**config.mk**
```make
export PLATFORM = asap7
export DESIGN_NAME = pending_event_arbiter
export DESIGN_NICKNAME = d
export VERILOG_FILES = /design/src/rtl/pending_event_arbiter.sv
export SDC_FILE = /design/constraint.sdc
export NUM_CORES = 1
export LEC_CHECK = 0
export BUFFER_PORTS_ARGS = -buffer_cell BUFx2_ASAP7_75t_R
export CAP_MARGIN = 15
export CELL_PAD_IN_SITES_DETAIL_PLACEMENT = 0
export CELL_PAD_IN_SITES_GLOBAL_PLACEMENT = 1
export CORE_ASPECT_RATIO = 1.5
export CORE_MARGIN = 2.5
export CORE_UTILIZATION = 41
export CORNER = BC
export DETAILED_ROUTE_END_ITERATION = 8
export PLACE_DENSITY_LB_ADDON = 0.1
export REMOVE_ABC_BUFFERS = 1
export SLEW_MARGIN = 5
export SYNTH_ARGS = -nofsm -noshare
export SYNTH_HDL_FRONTEND = slang
export SYNTH_SLANG_ARGS = --single-unit
export TNS_END_PERCENT = 1
```
**constraint.sdc**
```tcl
# times in ps, capacitances in fF
create_clock -name clk -period 420 [get_ports clk]
set_input_delay 126 -clock clk [delete_from_list [all_inputs] [get_ports clk]]
set_output_delay 126 -clock clk [all_outputs]
set_load 2 [all_outputs]
```
**src/rtl/pending_event_arbiter.sv**
```systemverilog
// Pending-event arbiter: captures request pulses into sticky pending bits
// and offers the lowest-numbered unmasked one over a valid/ready handshake.
//
// Ports:
//   clk          rising-edge clock
//   reset        synchronous, active-high reset
//   req[N]       event pulses, each sets its pending bit
//   mask[N]      1 = bit is held back from being offered (stays pending)
//   clr_lost     clears the sticky lost flag
//   out_valid    an offer is presented on out_pos
//   out_ready    consumer accepts the current offer
//   out_pos      index of the offered pending bit
//   pending[N]   registered pending vector
//   served_count accepted offers, modulo 256
//   lost         sticky: a request hit a bit that was already pending
module pending_event_arbiter #(
    parameter int N     = 4,
    parameter int IDX_W = 2
) (
    input  logic             clk,
    input  logic             reset,
    input  logic [N-1:0]     req,
    input  logic [N-1:0]     mask,
    input  logic             clr_lost,
    output logic             out_valid,
    input  logic             out_ready,
    output logic [IDX_W-1:0] out_pos,
    output logic [N-1:0]     pending,
    output logic [7:0]       served_count,
    output logic             lost
);

    typedef enum logic {
        IDLE  = 1'b0,
        OFFER = 1'b1
    } state_t;

    state_t           state_q, state_d;
    logic [N-1:0]     pending_q, pending_d;
    logic [IDX_W-1:0] out_pos_q, out_pos_d;
    logic [7:0]       served_count_q, served_count_d;
    logic             lost_q, lost_d;

    logic             hs;
    logic [N-1:0]     clr;
    logic [N-1:0]     cand;
    logic [N-1:0]     rem;
    logic             collide;

    // Bit 0 has the highest priority, so scan downwards and let the
    // lowest set bit overwrite any higher one found earlier.
    function automatic logic [IDX_W-1:0] lowest_set(input logic [N-1:0] v);
        logic [IDX_W-1:0] r;
        r = '0;
        for (int i = N - 1; i >= 0; i--) begin
            if (v[i]) begin
                r = IDX_W'(i);
            end
        end
        return r;
    endfunction

    assign out_valid    = (state_q == OFFER);
    assign out_pos      = out_pos_q;
    assign pending      = pending_q;
    assign served_count = served_count_q;
    assign lost         = lost_q;

    assign hs = out_valid & out_ready;

    always_comb begin
        clr = '0;
        for (int i = 0; i < N; i++) begin
            clr[i] = hs && (out_pos_q == IDX_W'(i));
        end
    end

    // Candidates come from the registered pending vector only; a request
    // arriving this cycle is not visible until the next one.
    assign cand    = pending_q & ~mask;
    assign rem     = cand & ~clr;
    assign collide = |(req & pending_q & ~clr);

    always_comb begin
        pending_d = (pending_q & ~clr) | req;
    end

    // A new collision takes precedence over a clear request.
    always_comb begin
        lost_d = lost_q;
        if (collide) begin
            lost_d = 1'b1;
        end else if (clr_lost) begin
            lost_d = 1'b0;
        end
    end

    always_comb begin
        state_d        = state_q;
        out_pos_d      = out_pos_q;
        served_count_d = served_count_q;
        unique case (state_q)
            IDLE: begin
                if (cand != '0) begin
                    out_pos_d = lowest_set(cand);
                    state_d   = OFFER;
                end
            end
            OFFER: begin
                // The offer is frozen until accepted, whatever happens to
                // mask or to higher-priority requests meanwhile.
                if (hs) begin
                    served_count_d = served_count_q + 8'd1;
                    if (rem != '0) begin
                        out_pos_d = lowest_set(rem);
                    end else begin
                        state_d = IDLE;
                    end
                end
            end
            default: begin
                state_d = IDLE;
            end
        endcase
    end

    always_ff @(posedge clk) begin
        if (reset) begin
            state_q        <= IDLE;
            pending_q      <= '0;
            out_pos_q      <= '0;
            served_count_q <= '0;
            lost_q         <= 1'b0;
        end else begin
            state_q        <= state_d;
            pending_q      <= pending_d;
            out_pos_q      <= out_pos_d;
            served_count_q <= served_count_d;
            lost_q         <= lost_d;
        end
    end

endmodule

```
==> results.cfg, run 1 <==
[drt]
drtAntennaViolNets = 0
num_vias = 925
wl_m2_microns = 89
drtPass1Iterations = 4
viasPerCell = 5.286
top_layer_used = M5
wl_m3_microns = 128
drtIter0Drc = 9
wl_per_cell_microns = 1.543
wl_m4_microns = 38
drt-total-wl_microns = 270
drc = 0

[timing]
hold_slack_ps = 48.12
maxSlewViolCount = 0
hold_violations = 0
worst_clock_skew_ps = 2.741
fin_ws_ps = 164.5
fin_crit_ps = 255.5
max_slew.worst_pin.slew_ps = 72.87
tns_ps = 0
setup_viol = 0
maxSlewHeadroom_pct = 77.23
fmax_ghz = 3.914
finalCritPeriodShare_pct = 60.84
rsz0062_at_grt = no

[clocking]
clock_path_buffers = 2
root_buffer = BUFx2
ctsHoldBuffers = 0
cts_tree = built
cts.sinks = 16
cts_buffers = 3
clk_latency_ps = 33
postCtsSetupBuffers = 0
htree_levels = 1
cts_resized = 0
clkTransAtPathRegs_ps = 23

[job]
maxCapViolCount = 0

[die]
die_h_microns = 11.55
num_rows = 23
initial_core_util_pct = 43.75
ios = 28
dieArea_sq_um = 108.2
dieWidth_microns = 9.368
core_area_sq_um = 26.83

[pwr]
leakage_nw = 8.606
power_density_nw_per_um2 = 8038
max-vdd-ir-drop_v = 0.002778

[outcome]
status = completed

[critical_path]
endpoint_kind = flip-flop
crit_required_ps = 445
cp_num_buf_inv = 2
worstSetupPathType = in2reg
crit_family = simple AND/OR/NAND/NOR gates
slowest_stage = OR5x1
critPathMaxStageDelay_ps = 44
start_kind = input port
worst-path-max-fanout = 6
cp_data_arrival_time_ps = 281
crit_chain = BUFx2 > INVx2 > OR5x1 > OR4x1 > OR2x2 > XNOR2x1 > AND2x4

[synth]
synth_cells = 99
synthesis.area_sq_um = 11.74
yosysWarningCount = 1
synth_cell_types = 23
syn_avg_cell_area_sq_um = 0.1186
ys_seq_area_share_pct = 39.75
ys_ff_latch = 16

[global_routing]
grtUsageTotal_pct = 3.112
grt_max_degree = 15
grt_pass1_wl_microns = 436
grt_pass1_vias = 951
gr-total-overflow = 0

[placed_design]
dp_hpwl_microns = 227.5
dp_slack_ps = 124.6
gp_congestion = 0.4800
io_buffers = 27

[final_layout]
n_antenna_cell = 0
syn_to_final_growth_pct = 30.43
drive_gt1_share_pct = 38.76
final_cell_mix = BUFx2 (30), INVx1 (19), DFFHQNx1 (16)
fillCellCount = 170
multi_input_area_sq_um = 5.992
nets = 142
layout_commonest_cell = BUFx2
regArea_sq_um = 4.666

[worst_hold_path]
holdCritPathClass = reg2reg
[worst paths after layout]
path                                     start                      endpoint  slack (ps)  depth (start not counted)
setup / recovery                     out_ready  served_count[7]$_SDFFE_PP0P_         164                          7
hold / removal    served_count[2]$_SDFFE_PP0P_  served_count[2]$_SDFFE_PP0P_          48                          2
hold reg to reg   served_count[2]$_SDFFE_PP0P_  served_count[2]$_SDFFE_PP0P_          48                          2
setup reg to reg          out_valid$_SDFF_PP0_  served_count[7]$_SDFFE_PP0P_         229                          5
[stage by stage]
step | area (sq um) | power (mW) | instances | utilization (%)
CTS | 15.31 | 0.1238 | 175 | 57.07
floorplan | 11.66 | 0.08199 | 98 | -
finish | 15.31 | 0.1231 | 175 | 57.07
global placement | 14.97 | 0.09017 | 171 | 55.82
global route | 15.31 | 0.1276 | 175 | 57.07
detailed placement | 14.97 | 0.09038 | 171 | 55.82
[cells in the mapped netlist]
cell | n | share of area (%)
AND2x2 | 2 | 1.5
AND2x4 | 1 | 1.2
AND3x1 | 7 | 5.2
AND4x1 | 3 | 2.6
AO21x1 | 4 | 3.0
AO221x1 | 2 | 2.5
AO32x1 | 2 | 2.0
AOI211x1 | 1 | 1.5
BUFx2 | 1 | 0.62
DFFHQNx1 | 16 | 40
INVx1 | 19 | 7.1
INVx2 | 3 | 1.5
NAND2x1 | 9 | 6.7
NOR2x1 | 5 | 3.7
OA211x2 | 1 | 0.99
OA21x2 | 5 | 4.3
OAI21x1 | 1 | 0.99
OAI22x1 | 1 | 1.2
OR2x2 | 7 | 5.2
OR3x1 | 3 | 2.2
OR4x1 | 3 | 2.6
OR5x1 | 2 | 2.0
XNOR2x1 | 1 | 1.5
[flip-flops by register name, summed over array words and instances (netlist names)]
signal	flops
served_count	8
pending	4
out_pos	2
lost	1
out_valid	1
[logic make-up after synthesis]
logic type / after synthesis / share of synthesized area, %
DFF: 16 / 39.75
AOI/OAI and AO/OA: 17 / 16.52
and+or+nand+nor: 42 / 33.04
buffers and inverters: 23 / 9.193
xor gates and xnor gates: 1 / 1.491
[metal layers]
layer,vias to the layer above,GRT usage [%]
M2,462,5.360
M7,-,0
M3,61,6.119
M4,15,2.615
M5,0,1.187
M6,0,0
M1,387,-
[where the power goes]
part | total, mW | switching [mW] | leakage, nW | internal, mW
Sequential | 0.0637 | 0.00330 | 2.59 | 0.0604
Combinational | 0.0242 | 0.0119 | 5.80 | 0.0122
Clock | 0.0352 | 0.0198 | 0.217 | 0.0154
[cell type report]
| cell class | instances | share of cell area (%) |
|---|---|---|
| timing repair buffer | 27 | 12.86 |
| multi-input combinational | 60 | 39.14 |
| sequential | 16 | 30.48 |
| inverter | 22 | 6.571 |
| clock buffer | 4 | 2.190 |
| tap | 46 | 8.762 |
[worst register-to-register path, stage by stage, from the launching register on]
cell      delay [ps]
DFFHQNx1          52
OR5x1             48
OR4x1             36
OR2x2             22
XNOR2x1           10
AND2x4            15
No activity file was read; power rests on OpenSTA's default activity.
==> inputs of run 2 (changes only) <==
CORE_UTILIZATION = 38   (was 41)
clock period = 240 ps   (was 420 ps; I/O delays follow)
==> run 2 against run 1 <==
Clock-buffer cell count is the same. Sequential share of layout area shrank 0.63 points. Sequential power grew 76%. Critical path type is now reg2out. Critical endpoint is now out_valid.
==> results.cfg, run 2 (synthesis results as in run 1) <==
[outcome]
status = completed

[drt]
drtAntennaViolNets = 0
drtIter0Drc = 24
num_vias = 909
wl_per_cell_microns = 1.528
drtPass1Iterations = 2
drc = 0
viasPerCell = 5.050
drt-total-wl_microns = 275

[clocking]
cts_tree = built
postCtsSetupBuffers = 0
htree_levels = 1
clkTransAtPathRegs_ps = 22
ctsHoldBuffers = 0
root_buffer = BUFx2
cts_resized = 0
clk_latency_ps = 33
cts.sinks = 16
cts_buffers = 3
clock_path_buffers = 2

[timing]
worst_clock_skew_ps = 2.126
maxSlewViolCount = 0
setup_viol = 0
max_slew.worst_pin.slew_ps = 39.80
tns_ps = 0
hold_slack_ps = 47.93
fmax_ghz = 5.100
finalCritPeriodShare_pct = 81.70
maxSlewHeadroom_pct = 87.56
hold_violations = 0
fin_crit_ps = 196.1
rsz0062_at_grt = no

[final_layout]
layout_commonest_cell = BUFx2
nets = 145
largest_register_ffs = 8
final_cell_mix = BUFx2 (30), INVx1 (19), DFFHQNx1 (16)
fin_cells = 180
n_antenna_cell = 0
drive_gt1_share_pct = 40.15
syn_to_final_growth_pct = 33.17

[critical_path]
r2r-end = served_count[7]$_SDFFE_PP0P_
cp_data_arrival_time_ps = 124
r2r_start = out_valid$_SDFF_PP0_
crit_chain = INVx2 > BUFx2
endpoint_kind = primary output
r2r_cells = 5
crit_required_ps = 168
critPathMaxStageDelay_ps = 53
worst-path-max-fanout = 6
cp-endpoint = out_valid
start_kind = flip-flop
worstSetupPathType = reg2out
slowest_stage = DFFHQNx1
critPathLaunch = out_valid$_SDFF_PP0_
ff2ff_setup_slack_ps = 59

[placed_design]
placed_cells = 176
io_buffers = 27
dp_hpwl_microns = 235.2
gp_congestion = 0.4944

[pwr]
max-vdd-ir-drop_v = 0.003578
totalPowerFinal_uw = 216.0
leakage_nw = 8.894
power_density_nw_per_um2 = 13820

[worst_hold_path]
holdCritPathClass = reg2reg
whs_path_depth = 2

[die]
ios = 28
core_area_sq_um = 29.04
initial_core_util_pct = 40.41
num_rows = 24
die_h_microns = 11.81
dieArea_sq_um = 112.6
dieWidth_microns = 9.537

[global_routing]
grt_use_m3_pct = 5.836
grtUsageTotal_pct = 3.088
top_usage_layer = M3
grt_pass1_vias = 976
grtUsagem4_pct = 2.595
grt_pass1_wl_microns = 441
use_m2_pct = 5.310
gr-total-overflow = 0
grt_max_degree = 14

[job]
maxCapViolCount = 0
-- run 2: cell count changes in the layout (fill, tap and decap cells not counted) --
cell,change
BUFx3,+3
-- run 2: stage by stage --
step	instance area [sq um]	util, %	setup WS, ps
2_1_floorplan	11.66	-	26.76
4_1_cts	15.63	53.82	44.67
3_5_place_dp	15.29	52.66	15.58
6_report	15.63	53.82	43.92
3_3_place_gp	15.29	52.66	16.55
5_1_grt	15.63	53.82	40.85
-- run 2: area by class of cell --
type / count / area, sq um
Clock buffer: 4 / 0.3353
Tap cell: 48 / 1.400
Fill cell: 184 / 13.41
Timing Repair Buffer: 30 / 2.231
Multi-Input combinational cell: 60 / 5.992
Inverter: 22 / 1.006
Sequential cell: 16 / 4.666
-- run 2: power breakdown --
group	leakage, nW	internal (mW)	switching (mW)
Sequential	2.59	0.106	0.00591
Clock	0.217	0.0270	0.0343
Combinational	6.09	0.0221	0.0210
-- run 2: worst min path at each step --
stage | startpoint | endpoint
2_1_floorplan | served_count[2]$_SDFFE_PP0P_ | served_count[2]$_SDFFE_PP0P_
3_3_place_gp | served_count[2]$_SDFFE_PP0P_ | served_count[2]$_SDFFE_PP0P_
3_5_place_dp | served_count[2]$_SDFFE_PP0P_ | served_count[2]$_SDFFE_PP0P_
4_1_cts | served_count[2]$_SDFFE_PP0P_ | served_count[2]$_SDFFE_PP0P_
5_1_grt | reset | pending[0]$_SDFF_PP0_
6_report | served_count[2]$_SDFFE_PP0P_ | served_count[2]$_SDFFE_PP0P_
-- run 2: layer usage --
| layer | wire length (microns) | part of all wire, % |
|---|---|---|
| M4 | 39 | 14 |
| M3 | 125 | 45 |
| M6 | 0 | 0 |
| M7 | 0 | 0 |
| M2 | 94 | 34 |
| M5 | 16 | 5.8 |
-- run 2: worst max-delay path, delay by kind of cell (launching register included) --
| kind | cells | cell delay (ps) |
|---|---|---|
| flip-flops | 1 | 53 |
| buffers and inverters | 2 | 37 |
==> inputs of run 3 (changes only) <==
clock period = 181 ps   (was 240 ps; I/O delays follow)
==> run 3 against run 2 <==
Wire length increased by 4.7%. Clock power increased by 33%. Critical endpoint is now out_pos[0]$_SDFFE_PP0P_. Core utilization increased by 2.7 points. Global-route usage increased by 0.14 points. Critical path depth increased by 4. Worst hold slack got worse by 15 ps. Clock-buffer cell count unchanged. Final cell count increased by 5.0%. Die area unchanged. Via count increased by 8.4%.
==> results.cfg, run 3 (synthesis results as in run 1) <==
[outcome]
status = completed

[placed_design]
dp_slack_ps = -18.60
placed_cells = 186
io_buffers = 27
dp_hpwl_microns = 246.4
gp_congestion = 0.4940

[die]
die_h_microns = 11.81
dieWidth_microns = 9.537
ios = 28
num_rows = 24
initial_core_util_pct = 40.41
core_area_sq_um = 29.04
dieArea_sq_um = 112.6

[pwr]
max-vdd-ir-drop_v = 0.005639
leakage_nw = 10.03
power_density_nw_per_um2 = 17790

[clocking]
root_buffer = BUFx2
cts.sinks = 16
cts_tree = built
clkTransAtPathRegs_ps = 23
htree_levels = 1
cts_buffers = 3
clk_latency_ps = 34
ctsHoldBuffers = 0
cts_resized = 0
postCtsSetupBuffers = 0
clock_path_buffers = 2

[global_routing]
grtUsageTotal_pct = 3.224
top_usage_layer = M3
gr-total-overflow = 0
grt_use_m3_pct = 6.863
grt_max_degree = 14
grt_pass1_vias = 1024
use_m2_pct = 4.794
grt_pass1_wl_microns = 450
grtUsagem4_pct = 2.741

[final_layout]
final_cell_mix = BUFx2 (30), INVx1 (19), DFFHQNx1 (16)
syn_to_final_growth_pct = 39.87
multi_input_area_sq_um = 5.992
layout_commonest_cell = BUFx2
nets = 154
fillCellCount = 193
n_antenna_cell = 0
drive_gt1_share_pct = 43.97
largest_register_ffs = 8
fin_util_pct = 56.53
fin_cells = 189
regArea_sq_um = 4.666

[critical_path]
worst-path-max-fanout = 6
start_kind = flip-flop
crit_required_ps = 209
r2r_cells = 6
endpoint_kind = flip-flop
worstSetupPathType = reg2reg
cp_data_arrival_time_ps = 197

[timing]
maxSlewViolCount = 0
maxSlewHeadroom_pct = 88.65
setup_viol = 0
max_slew.worst_pin.slew_ps = 36.34
finalCritPeriodShare_pct = 93.25
fin_crit_ps = 168.8
hold_violations = 0
worst_clock_skew_ps = 3.152
fmax_ghz = 5.925
rsz0062_at_grt = no
fin_ws_ps = 12.22

[drt]
drc = 0
wl_m4_microns = 43
drt-total-wl_microns = 288
wl_m2_microns = 95
wl_per_cell_microns = 1.524
drtIter0Drc = 26
drtAntennaViolNets = 0
viasPerCell = 5.212
num_vias = 985
wl_m3_microns = 135
drtPass1Iterations = 2

[job]
maxCapViolCount = 0

[worst_hold_path]
whs_path_depth = 2
holdCritPathClass = in2reg
-- run 3: cell type report --
class,count,share of cell area (%)
Inverter,22,6.128
Tap cell,48,8.526
Clock buffer,4,2.043
Multi-Input combinational cell,60,36.50
Sequential cell,16,28.42
Timing Repair Buffer,39,18.38
-- run 3: layer usage --
metal  part of all wire [%]  up-vias
M3                       47       44
M6                        0        0
M4                       15       14
M2                       33      515
M7                        0        -
M5                      4.9        0
M1                        -      412
-- run 3: worst max-delay path: stages, from the launching register on --
cell,delay [ps]
DFFHQNx1,46
INVx2,15
AND4x1,32
OAI22x1,13
AO221x1,29
AOI211x1,12
OR2x2,15
-- run 3: stage by stage --
step	power (mW)	hold WS [ps]	setup TNS [ps]	cell area (sq um)
2_1_floorplan	0.1902	45.87	-14.54	11.66
3_3_place_gp	0.2171	47.80	-83.05	16.17
3_5_place_dp	0.2175	47.89	-85.64	16.17
4_1_cts	0.2946	32.25	0	16.50
5_1_grt	0.2997	32.22	0	16.42
6_report	0.2921	32.80	0	16.42
-- run 3: power breakdown --
group,switching [mW],internal [mW]
combinational,0.0306,0.0332
sequential,0.00635,0.140
clock,0.0460,0.0358
total,0.0830,0.209
-- run 3: path summary, 6_finish.rpt --
kind	startpoint	endpoint	slack (ps)
worst min-delay path	reset	pending[0]$_SDFF_PP0_	33
worst min register to register	served_count[6]$_SDFFE_PP0P_	served_count[6]$_SDFFE_PP0P_	49
worst max register to register	out_valid$_SDFF_PP0_	out_pos[0]$_SDFFE_PP0P_	12
worst max-delay path	out_valid$_SDFF_PP0_	out_pos[0]$_SDFFE_PP0P_	12
